<file path="src/rtl/bpu_pkg.sv">
// rtl/bpu_pkg.sv - shared sizes and FSM state type for the branch predictor table controller
package bpu_pkg;

  localparam int BPU_IDX_W   = 8;
  localparam int BPU_ENTRY_W = 39;
  localparam int BPU_DEPTH   = 2 ** BPU_IDX_W;

  typedef enum logic {
    INIT = 1'b0,
    RUN  = 1'b1
  } bpu_state_e;

endpackage

</file>
<file path="src/rtl/bpu_wbuf.sv">
// rtl/bpu_wbuf.sv - one-entry update write buffer with a saturating 2-bit age counter
module bpu_wbuf
  import bpu_pkg::*;
#(
  parameter int IDX_W   = BPU_IDX_W,
  parameter int ENTRY_W = BPU_ENTRY_W
) (
  input  logic               clk,
  input  logic               rst_n,
  input  logic               clear,
  input  logic               load,
  input  logic               drain,
  input  logic [IDX_W-1:0]   load_idx,
  input  logic [ENTRY_W-1:0] load_data,
  output logic               valid,
  output logic [IDX_W-1:0]   idx,
  output logic [ENTRY_W-1:0] data,
  output logic [1:0]         age
);

  // A load wins over a drain in the same cycle: the old entry leaves, the new one enters.
  always_ff @(posedge clk or negedge rst_n) begin
    if (!rst_n) begin
      valid <= 1'b0;
      idx   <= '0;
      data  <= '0;
      age   <= 2'd0;
    end else if (clear) begin
      valid <= 1'b0;
      age   <= 2'd0;
    end else if (load) begin
      valid <= 1'b1;
      idx   <= load_idx;
      data  <= load_data;
      age   <= 2'd0;
    end else if (drain) begin
      valid <= 1'b0;
      age   <= 2'd0;
    end else if (valid && age != 2'd3) begin
      age <= age + 2'd1;
    end
  end

endmodule

</file>
<file path="src/rtl/bpu_table_ctrl.sv">
// rtl/bpu_table_ctrl.sv - BPU table controller: RAM init/flush, lookups, buffered updates
// Optional build macro BPU_TABLE_BYPASS_EN forwards buffered data to matching lookups.
module bpu_table_ctrl
  import bpu_pkg::*;
#(
  parameter int IDX_W   = BPU_IDX_W,
  parameter int ENTRY_W = BPU_ENTRY_W,
  parameter int DEPTH   = BPU_DEPTH
) (
  input  logic               clk,
  input  logic               rst_n,
  input  logic               flush,
  input  logic               lk_valid,
  output logic               lk_ready,
  input  logic [IDX_W-1:0]   lk_idx,
  output logic               rsp_valid,
  output logic [ENTRY_W-1:0] rsp_data,
  input  logic               up_valid,
  output logic               up_ready,
  input  logic [IDX_W-1:0]   up_idx,
  input  logic [ENTRY_W-1:0] up_data,
  output logic               ram_we,
  output logic [IDX_W-1:0]   ram_addr,
  output logic [ENTRY_W-1:0] ram_din,
  input  logic [ENTRY_W-1:0] ram_dout,
  output logic               init_done
);

  localparam logic [IDX_W-1:0] LAST_IDX = IDX_W'(DEPTH - 1);

  bpu_state_e         state, state_nxt;
  logic [IDX_W-1:0]   cnt;
  logic               run;
  logic               buf_valid;
  logic [IDX_W-1:0]   buf_idx;
  logic [ENTRY_W-1:0] buf_data;
  logic [1:0]         buf_age;
  logic               idx_hit, byp_hit, lk_block;
  logic               lk_fire, up_fire, drain;
  logic               rsp_valid_q, byp_q;
  logic [ENTRY_W-1:0] byp_data_q;

  assign run     = (state == RUN);
  assign idx_hit = lk_valid && buf_valid && (lk_idx == buf_idx);

`ifdef BPU_TABLE_BYPASS_EN
  assign byp_hit  = idx_hit;
  assign lk_block = 1'b0;
`else
  assign byp_hit  = 1'b0;
  assign lk_block = idx_hit;
`endif

  // A lookup owns the single RAM port; an aged-out buffer steals it by dropping lk_ready.
  assign lk_ready  = run && (buf_age != 2'd3) && !lk_block;
  assign lk_fire   = lk_valid && lk_ready;
  assign drain     = run && buf_valid && !lk_fire;
  assign up_ready  = run && (!buf_valid || drain);
  assign up_fire   = up_valid && up_ready;
  assign init_done = run;

  always_ff @(posedge clk or negedge rst_n) begin
    if (!rst_n) begin
      state <= INIT;
      cnt   <= '0;
    end else begin
      state <= state_nxt;
      if (state == INIT && !flush && cnt != LAST_IDX) cnt <= cnt + 1'b1;
      else                                            cnt <= '0;
    end
  end

  always_comb begin
    state_nxt = state;
    ram_we    = 1'b0;
    ram_addr  = cnt;
    ram_din   = '0;
    case (state)
      INIT: begin
        ram_we = 1'b1;
        if (!flush && cnt == LAST_IDX) state_nxt = RUN;
      end
      RUN: begin
        if (lk_fire) begin
          ram_addr = lk_idx;
        end else if (buf_valid) begin
          ram_we   = 1'b1;
          ram_addr = buf_idx;
          ram_din  = buf_data;
        end
        if (flush) state_nxt = INIT;
      end
      default: state_nxt = INIT;
    endcase
  end

  bpu_wbuf #(
    .IDX_W   (IDX_W),
    .ENTRY_W (ENTRY_W)
  ) u_wbuf (
    .clk       (clk),
    .rst_n     (rst_n),
    .clear     (flush),
    .load      (up_fire),
    .drain     (drain),
    .load_idx  (up_idx),
    .load_data (up_data),
    .valid     (buf_valid),
    .idx       (buf_idx),
    .data      (buf_data),
    .age       (buf_age)
  );

  always_ff @(posedge clk or negedge rst_n) begin
    if (!rst_n) begin
      rsp_valid_q <= 1'b0;
      byp_q       <= 1'b0;
      byp_data_q  <= '0;
    end else begin
      rsp_valid_q <= lk_fire;
      byp_q       <= lk_fire && byp_hit;
      if (lk_fire && byp_hit) byp_data_q <= buf_data;
    end
  end

  assign rsp_valid = rsp_valid_q;
  assign rsp_data  = !rsp_valid_q ? '0 : (byp_q ? byp_data_q : ram_dout);

endmodule

</file>
<file path="config.mk">
export PLATFORM = ihp-sg13g2
export DESIGN_NAME = bpu_table_ctrl
export DESIGN_NICKNAME = d
export VERILOG_FILES = /design/src/rtl/bpu_pkg.sv /design/src/rtl/bpu_wbuf.sv /design/src/rtl/bpu_table_ctrl.sv
export SDC_FILE = /design/constraint.sdc
export NUM_CORES = 1
export LEC_CHECK = 0
export BUFFER_PORTS_ARGS = -buffer_cell sg13g2_buf_2
export CAP_MARGIN = 20
export CORE_UTILIZATION = 30
export DETAILED_ROUTE_END_ITERATION = 10
export PLACE_DENSITY_LB_ADDON = 0.1
export SYNTH_ARGS = -nofsm -noshare
export SYNTH_HDL_FRONTEND = slang
export SYNTH_SLANG_ARGS = --single-unit
</file>
<file path="constraint.sdc">
create_clock -name clk -period 1.7 [get_ports clk]
set_input_delay 0.17 -clock clk [delete_from_list [all_inputs] [get_ports clk]]
set_output_delay 0.17 -clock clk [all_outputs]
set_load 0.05 [all_outputs]
</file>
* After elaboration in Yosys (flattened, before gate mapping)
Index checks and enable logic that the tools add are counted.
Operators by class: $add $sub $neg 2, multipliers 0, divide/modulo/power cells 0, magnitude comparators 0, equal/unequal tests 4, shift-type cells 0, mux-type cells 21, bitwise logic cells 2, reduce and logical (&&, ||, !) cells 21
Operators with widths (number):
- 2-to-1 mux 39 bit | 4
- 2-to-1 mux 8 bit | 4
- logical AND 1 bit | 13
- adder 8 x 1 -> 8 bit (second input constant) | 1
- == test 8 bit | 1
- == test 8 bit (second input constant) | 1
- 2-to-1 mux 2 bit | 4
- != test 8 bit (second input constant) | 1
- 2-to-1 mux 1 bit | 7
- logical NOT 1 bit | 4
- case mux 1 bit (2 select lines) | 2
- nonzero test 4 bit | 1
- nonzero test 3 bit | 1
- adder 2 x 1 -> 2 bit (second input constant) | 1
- != test 2 bit (second input constant) | 1
- NOT 1 bit | 2
- AND reduction 2 bit | 1
- logical OR 1 bit | 1
Storage, ports and cells: register bits 60, latch bits 0, RAM bits 0, memory bits (read-only) 0, bits of input ports 99, output and inout port bits 91, logic and storage cells 57, memories 0

* Longest topological paths before layout
Gate-level depths: netlist of run 1.
depth after elaboration 12, depth in mapped cells 7, mapped depth without buffers 5

* Hierarchy
Synthesis of run 1 repeated with hierarchy kept, for this count alone.
Second synthesis, totals: cell total of the unflattened synthesis 383, area total of the unflattened synthesis 6406.3 µm²
By module, submodules not included:
- bpu_wbuf | instances 1, cells each 112, area an instance 3509.0 µm², seq. area each 2449.4 µm²
- bpu_table_ctrl | instances 1, cells each 271, area an instance 2897.3 µm², seq. area each 489.9 µm²

* Worst setup path after synthesis of run 1
OpenSTA, ideal clock, no wires.
path kind register to output, start register u_wbuf.idx[5], end output port ram_addr[0], arrival time 1307 ps, required time 1530 ps, slack 223 ps, stages on the path, launching flop included 7, buffers on the path 1, cells stage by stage dfrbpq_1 xor2_1 nor3_2 nand3_1 buf_1 nand4_1 nand3_1
Between the ends: word-level cells in the longest chain between the ends 7
Ends and longest elaborated chain:
- start: declaration | line bpu_wbuf.sv:16 | output logic [IDX_W-1:0] idx,
- start signal: assignment | line bpu_wbuf.sv:33 | idx <= load_idx;
- == test 8 bit | line bpu_table_ctrl.sv:44 | assign idx_hit = lk_valid && buf_valid && (lk_idx == buf_idx);
- logical AND 1 bit | line bpu_table_ctrl.sv:44
- logical NOT 1 bit | line bpu_table_ctrl.sv:55 | assign lk_ready = run && (buf_age != 2'd3) && !lk_block;
- logical AND 1 bit | line bpu_table_ctrl.sv:55
- logical AND 1 bit | line bpu_table_ctrl.sv:56 | assign lk_fire = lk_valid && lk_ready;
- 2-to-1 mux 8 bit | line bpu_table_ctrl.sv:84 | if (lk_fire) begin
- 2-to-1 mux 8 bit | line bpu_table_ctrl.sv:78 | case (state)
- end: declaration | line bpu_table_ctrl.sv:23 | output logic [IDX_W-1:0] ram_addr,
No other way between the ends.

* Worst setup path in the final report of run 1
start register u_wbuf.idx[6], end output port ram_din[0]
Between the ends: word-level cells in the longest chain between the ends 7
Ends and longest elaborated chain:
- == test 8 bit | line bpu_table_ctrl.sv:44
- logical AND 1 bit | line bpu_table_ctrl.sv:44
- logical NOT 1 bit | line bpu_table_ctrl.sv:55
- logical AND 1 bit | line bpu_table_ctrl.sv:55
- logical AND 1 bit | line bpu_table_ctrl.sv:56
- 2-to-1 mux 39 bit | line bpu_table_ctrl.sv:84
- 2-to-1 mux 39 bit | line bpu_table_ctrl.sv:78
- end: declaration | line bpu_table_ctrl.sv:24 | output logic [ENTRY_W-1:0] ram_din,
No other way between the ends.

==> flow_metrics.py, run 1 <==
metrics = {
    "worst_setup_path": {
        "worstRegToRegCells": 8,
        "critPathArrivalTime_ns": 1.50,
        "crit-reg2reg-launch": "u_wbuf.idx[4]",
        "r2r_setup_slack_ns": 0.24,
        "worst-setup-path-type": "flop to primary output",
        "worstPathRequired_ns": 1.53,
        "rr_endpoint": "u_wbuf.data[14]",
        "biggest_fanout_along_the_worst_timing_path": 8,
        "worstSetupStartpointType": "flop",
        "worst_setup_path_end_kind": "primary output",
    },
    "timing": {
        "final_hold_viol_count": 0,
        "period_share_pct": 98.0,
        "fmax_mhz": 600,
        "timing.clock.skew_ns": 0.00701,
        "number_of_max_fanout_violations_in_the_final_report": 1,
        "final-setup-viol-count": 0,
        "rsz_0062_raised_after_global_routing": "yes",
        "max-slew-margin-rel_pct": 90.3,
        "timing.final.crit_period_ns": 1.67,
        "worst_pin_slew_ns": 0.242,
        "finalMaxSlewViolations": 0,
    },
    "logic_synthesis": {
        "synth-compound-area-share_pct": 3.33,
        "synth_comb_area_leader": "simple AND/OR/NAND/NOR gates",
        "syn-mean-instance-area_um2": 18.8,
        "synth-simple-area-share_pct": 23.1,
        "synthesis.area_um2": 5770,
        "synth.yosys.warnings": 1,
        "synthXorXnorAreaFrac_pct": 3.52,
        "ys_ff_latch": 60,
        "postSynthCellCount": 307,
        "fraction_of_post_synthesis_cell_area_in_the_top_cell_type_by_area_pct": 50.9,
        "post_synth_main_area_contributors": "dfrbpq_1, mux2_1, and2_1, nand4_1, xor2_1",
        "count_of_different_cell_masters_after_synthesis": 25,
        "syn_nets": 406,
        "post_synth_mux_area_share_pct": 14.8,
        "synth.yosys.seq_area_share_pct": 50.9,
        "synthDominantAreaCellType": "dfrbpq_1",
    },
    "floorplanning": {
        "rows": 36,
        "well_tap_count": 0,
        "ioPinCount": 190,
        "floorplan.die_area_um2": 30200,
        "die_y_um": 174,
        "die-width_um": 174,
        "floorplan.core_area_um2": 18800,
        "start_util_pct": 30.7,
    },
    "clock_network": {
        "cts_made_buffers": 17,
        "clk_latency_ns": 0.33,
        "ctsRootBufferMaster": "buf_4",
        "tritoncts_clock_tree": "built",
        "clock_sinks": 60,
        "cts_max_path_buffers": 2,
        "cts.htree.levels": 4,
        "clk_pin_slew_ns": 0.03,
    },
    "placed_design": {
        "detailed_place_hpwl_um": 12600,
        "io_buffer_count": 189,
        "gpl.final_weighted_congestion": 0.614,
        "placement.cell_area_um2": 7610,
    },
    "hold_path": {
        "min_delay_worst_endpoint": "u_wbuf.data[10]",
        "timing.hold.worst_path_depth": 2,
        "worstHoldPathType": "input port to flop",
        "timing.hold.worst.start": "up_data[10]",
    },
    "route": {
        "drt_iter0_drc": 89,
        "drtPass1Iterations": 4,
        "wl_metal2_um": 7700,
        "detailroute.via_count": 2943,
        "drt-wirelength-per-cell_um": 28.1,
        "ant_nets_after_route": 0,
        "routed_wirelength_um": 15700,
        "routed-wl-metal4_um": 149,
        "metal3_wirelength_um": 7870,
        "top_layer": "Metal4",
        "remaining_drc_errors": 0,
        "ratio_of_routed_vias_to_standard_cells": 5.26,
    },
    "run_status": {
        "failed_checks": "fanout limit",
        "run_status": "complete, but fails checks",
    },
    "flow_run": {
        "timing.max_cap.violations": 0,
    },
    "layout": {
        "stdcell_area_um2": 9050,
        "drive_above_1_share_pct": 42.5,
        "count_of_nets_after_finishing": 657,
        "postLayoutCoreUtil_pct": 48.1,
        "fillCellCount": 1092,
        "insertedDiodeCount": 0,
        "area_growth_pct": 56.8,
    },
    "grt": {
        "antenna_violations_before_repair": 0,
        "vias_in_the_first_global_route": 3196,
        "grt_max_degree": 17,
        "first_pass_grt_wire_length_um": 23000,
        "gr_ovfl_total": 0,
        "overall_track_demand_over_capacity_in_global_routing_pct": 6.89,
    },
    "power": {
        "power_density_nw_per_um2": 372,
        "max-vdd-ir-drop_uv": 3930,
        "power_leakage_nw": 696,
    },
}
## per-layer routing
metal,global-route usage [%],vias up
Metal1,-,1598
Metal5,0,-
Metal3,12.1,29
Metal2,15.8,1316
Metal4,0,0
## placed cells by master, fill, tap and decap left out, drive strengths merged
cell / netlist / layout
xnor2: 4 / 4
nand2: 5 / 5
buf: 22 / 254
dlygate4sd3: 0 / 17
mux2: 47 / 47
nor3: 2 / 2
nor4: 4 / 4
and4: 1 / 1
nand2b: 3 / 3
nor2: 11 / 11
and2: 84 / 84
xor2: 10 / 10
and3: 4 / 4
nand4: 16 / 16
dfrbpq: 60 / 60
o21ai: 2 / 2
a22oi: 8 / 8
nand3: 12 / 12
inv: 3 / 7
a21oi: 9 / 9
## registers in the layout, indices dropped and copies added, names as in the netlist
register and cells:
cnt 8, init_done 1, rsp_valid 1, u_wbuf.age 2, u_wbuf.data 39, u_wbuf.idx 8, u_wbuf.valid 1
## power breakdown
group	internal [mW]	total, mW	switching (mW)
clock	0.714	1.14	0.422
combinational	0.130	0.214	0.0835
sequential	1.99	2.02	0.0275
total	2.84	3.37	0.533
## metrics by stage
stage / TNS [ns] / instances / setup slack [ns] / hold slack, ns / total power, mW
2_1_floorplan: 0 / 307 / 0.223 / 0.223 / 2.09
3_3_place_gp: 0 / 516 / 0.102 / 0.308 / 2.22
3_5_place_dp: 0 / 516 / 0.0828 / 0.310 / 2.22
4_1_cts: -0.122 / 542 / -0.0106 / 0.0116 / 3.37
5_1_grt: -4.35 / 560 / -0.119 / 0.000820 / 3.48
6_report: 0 / 560 / 0.0340 / 0.0283 / 3.37
## layout make-up
class	count	area, µm²	share of cell area, %
clock buffer	17	392	4.33
sequential	60	2940	32.5
inverter	3	16.3	0.180
clock inverter	4	21.8	0.240
timing repair buffer	254	3060	33.8
multi-input combinational	222	2620	28.9
## synthesized netlist by cell type (all sizes together)
master and number:
xor2 10, a21oi 9, a22oi 8, nand3 12, inv 3, nor3 2
buf 22, nand2 5, dfrbpq 60, nor4 4, xnor2 4, o21ai 2
mux2 47, nand4 16, nand2b 3, and3 4, and4 1, nor2 11
and2 84
## how the worst max path moves through the flow
stage	start	endpoint	slack, ns
floorplan	u_wbuf.idx[5]	ram_addr[0]	0.22
global placement	lk_idx[3]	u_wbuf.data[16]	0.10
detailed placement	lk_idx[3]	ram_din[16]	0.08
CTS	u_wbuf.idx[6]	ram_din[19]	-0.01
global route	u_wbuf.idx[6]	ram_din[0]	-0.12
finish	u_wbuf.idx[6]	ram_din[0]	0.03
## worst max-delay path: stages, from the launching register on
cell      delay [ns]
dfrbpq_2        0.19
xor2_1          0.10
nor4_2          0.18
nand3_1         0.15
a21oi_2         0.13
buf_8           0.13
buf_8           0.08
and2_1          0.10
buf_8           0.09
## cell families (layout without fill, tap and decap cells)
logic type / after synthesis / count (layout)
AND/OR/NAND/NOR: 142 / 142
flip-flops: 60 / 60
multiplexers: 47 / 47
buffers and inverters: 25 / 278
AO/OA/AOI/OAI: 19 / 19
XOR/XNOR: 14 / 14
## repair_timing
| item | 4_1_cts | 5_1_grt |
|---|---|---|
| setup buffers | 4 | 2 |
| hold buffers | 1 | 16 |
| gates cloned | 0 | 0 |
| pin swaps | 18 | 10 |
| gates resized for setup | 75 | 32 |
| endpoints found under the hold margin | 1 | 16 |
| endpoints found under the setup margin | 49 | 50 |
No activity file was read; power rests on OpenSTA's default activity.
==> run 2: changes to the inputs <==
--- a/config.mk
+++ b/config.mk
@@ -9,7 +9,9 @@
 export CAP_MARGIN = 20
 export CORE_UTILIZATION = 30
 export DETAILED_ROUTE_END_ITERATION = 10
+export HOLD_SLACK_MARGIN = 0.05
 export PLACE_DENSITY_LB_ADDON = 0.1
 export SYNTH_ARGS = -nofsm -noshare
 export SYNTH_HDL_FRONTEND = slang
+export SYNTH_HIERARCHICAL = 1
 export SYNTH_SLANG_ARGS = --single-unit
==> flow_metrics.py, run 2 <==
metrics = {
    "run_status": {
        "run_status": "complete, but fails checks",
        "failed_checks": "fanout limit, setup timing",
    },
    "timing": {
        "worst_pin_slew_ns": 0.351,
        "timing.clock.skew_ns": 0.00292,
        "number_of_max_fanout_violations_in_the_final_report": 1,
        "timing.final.crit_period_ns": 1.74,
        "max-slew-margin-rel_pct": 86.0,
        "rsz_0062_raised_after_global_routing": "yes",
        "finalMaxSlewViolations": 0,
        "period_share_pct": 102,
        "final_critical_path_setup_slack_ns": -0.0414,
        "fmax_mhz": 574,
        "final_hold_viol_count": 0,
        "final.setup.tns_ns": -0.118,
        "final-setup-viol-count": 4,
    },
    "route": {
        "remaining_drc_errors": 0,
        "ratio_of_routed_vias_to_standard_cells": 5.47,
        "drtPass1Iterations": 4,
        "drt-wirelength-per-cell_um": 28.8,
        "routed_wirelength_um": 18800,
        "detailroute.via_count": 3571,
        "ant_nets_after_route": 0,
        "drt_iter0_drc": 110,
    },
    "clock_network": {
        "clk_latency_ns": 0.29,
        "ctsRootBufferMaster": "buf_8",
        "clock_sinks": 60,
        "cts.htree.levels": 4,
        "tritoncts_clock_tree": "built",
        "cts_made_buffers": 17,
        "cts_max_path_buffers": 2,
        "clk_pin_slew_ns": 0.03,
    },
    "logic_synthesis": {
        "postSynthCellCount": 383,
        "synth-simple-area-share_pct": 22.3,
        "synthMostInstantiatedCell": "dfrbpq_1",
        "post_synth_main_area_contributors": "dfrbpq_1, mux2_1, a21oi_1, and2_1, nand2_1",
        "synthXorXnorAreaFrac_pct": 3.17,
        "synth-compound-area-share_pct": 9.88,
        "synth.yosys.seq_area_share_pct": 45.9,
        "synthesis.area_um2": 6410,
        "synth.yosys.warnings": 4,
        "ys_ff_latch": 60,
        "synth_ff_type": "dfrbpq_1",
        "count_of_different_cell_masters_after_synthesis": 29,
        "synth_comb_area_leader": "simple AND/OR/NAND/NOR gates",
        "syn-mean-instance-area_um2": 16.7,
        "post_synth_mux_area_share_pct": 13.3,
        "synthTopCellsByCount": "dfrbpq_1, mux2_1, a21oi_1",
        "syn_nets": 482,
        "fraction_of_post_synthesis_cell_area_in_the_top_cell_type_by_area_pct": 45.9,
        "synthDominantAreaCellType": "dfrbpq_1",
    },
    "power": {
        "power_density_nw_per_um2": 400,
        "max-vdd-ir-drop_uv": 4090,
        "power_leakage_nw": 750,
    },
    "grt": {
        "grt_max_degree": 17,
        "vias_in_the_first_global_route": 3740,
        "first_pass_grt_wire_length_um": 27100,
        "antenna_violations_before_repair": 0,
        "overall_track_demand_over_capacity_in_global_routing_pct": 7.38,
        "gr_ovfl_total": 0,
    },
    "worst_setup_path": {
        "biggest_fanout_along_the_worst_timing_path": 8,
        "worstPathRequired_ns": 1.53,
        "worstSetupStartpointType": "flop",
        "crit-reg2reg-launch": "u_wbuf/idx[0]",
        "worst_setup_path_end_kind": "primary output",
        "worst-setup-path-type": "flop to primary output",
        "critPathArrivalTime_ns": 1.57,
        "rr_endpoint": "u_wbuf/data[35]",
        "r2r_setup_slack_ns": 0.08,
        "worstRegToRegCells": 10,
    },
    "layout": {
        "max_flop_register": "u_wbuf/data",
        "stdcell_area_um2": 10500,
        "drive_above_1_share_pct": 43.3,
        "mostFrequentLayoutCell": "buf_2",
        "insertedDiodeCount": 0,
        "largestRegisters": "u_wbuf/data (39), cnt (8), u_wbuf/idx (8)",
        "count_of_nets_after_finishing": 750,
        "fillCellCount": 1208,
        "final_cell_mix": "buf_2, buf_1, dfrbpq_1",
        "largest_register_ffs": 39,
        "area_growth_pct": 63.7,
    },
    "floorplanning": {
        "well_tap_count": 0,
        "ioPinCount": 190,
        "floorplan.die_area_um2": 32800,
        "die_y_um": 181,
        "die-width_um": 181,
        "floorplan.core_area_um2": 20900,
        "rows": 38,
        "start_util_pct": 30.7,
    },
    "placed_design": {
        "io_buffer_count": 189,
        "place_ws_ns": 0.0390,
        "placement.cell_area_um2": 8350,
        "gpl.final_weighted_congestion": 0.629,
        "detailed_place_hpwl_um": 14800,
    },
    "hold_path": {
        "timing.hold.worst_path_depth": 2,
        "worstHoldPathType": "input port to flop",
        "timing.hold.worst.start": "up_data[0]",
        "min_delay_worst_endpoint": "u_wbuf/data[0]",
    },
    "flow_run": {
        "timing.max_cap.violations": 0,
    },
}
run 2: what timing repair did:
item	in CTS	in global routing
resized for setup	46	127
pin swaps	8	5
endpoints found under the hold margin	4	3
hold buffers	4	3
endpoints found under the setup margin	48	78
setup buffers	9	9
run 2: stage by stage:
stage	total power, mW	hold WS [ns]	instances	util, %
2_1_floorplan	2.12	0.223	383	-
3_3_place_gp	2.25	0.285	607	40.0
3_5_place_dp	2.25	0.286	607	40.0
4_1_cts	4.21	0.0528	641	45.5
5_1_grt	4.32	0.0502	653	50.2
6_report	4.20	0.0715	653	50.2
run 2: critical path: stages (launching register included):
cell	delay, ns
dfrbpq_1	0.21
xnor2_1	0.14
nand2_2	0.09
or4_1	0.25
buf_8	0.11
buf_4	0.13
a221oi_1	0.18
buf_4	0.17
run 2: area by class of cell:
class / instances / area [µm²] / share of cell area, %
Timing Repair Buffer: 281 / 3410 / 32.5
Clock buffer: 17 / 749 / 7.15
Multi-Input combinational cell: 288 / 3340 / 31.9
Inverter: 3 / 16.3 / 0.156
Sequential cell: 60 / 2950 / 28.1
Clock inverter: 4 / 21.8 / 0.208
run 2: worst max-delay path by stage:
stage | start | to | slack [ns] | cells past startpoint
after floorplan | u_wbuf/valid | ram_addr[2] | 0.14 | 6
after global placement | lk_idx[6] | ram_addr[1] | 0.11 | 8
after detailed placement | lk_idx[6] | ram_din[23] | 0.04 | 9
after CTS | u_wbuf/idx[6] | ram_addr[1] | -0.05 | 7
after global routing | u_wbuf/idx[6] | ram_addr[1] | -0.16 | 7
final | u_wbuf/idx[0] | ram_addr[0] | -0.04 | 7
run 2: cells by family after synthesis:
logic type      Yosys count
compound gates           63
xor+xnor                 14
buf+inv                  35
flops                    60
mux                      47
simple gates            164
run 2: routing by layer:
| layer | vias up | global-route usage, % | routed length [µm] |
|---|---|---|---|
| Metal1 | 1890 | - | - |
| Metal2 | 1657 | 16.7 | 9240 |
| Metal3 | 24 | 13.2 | 9420 |
| Metal4 | 0 | 0 | 130 |
| Metal5 | - | 0 | 0 |
run 2: power breakdown:
group / internal [mW] / switching [mW]
Clock: 1.41 / 0.526
Sequential: 2.00 / 0.0295
Combinational: 0.129 / 0.102
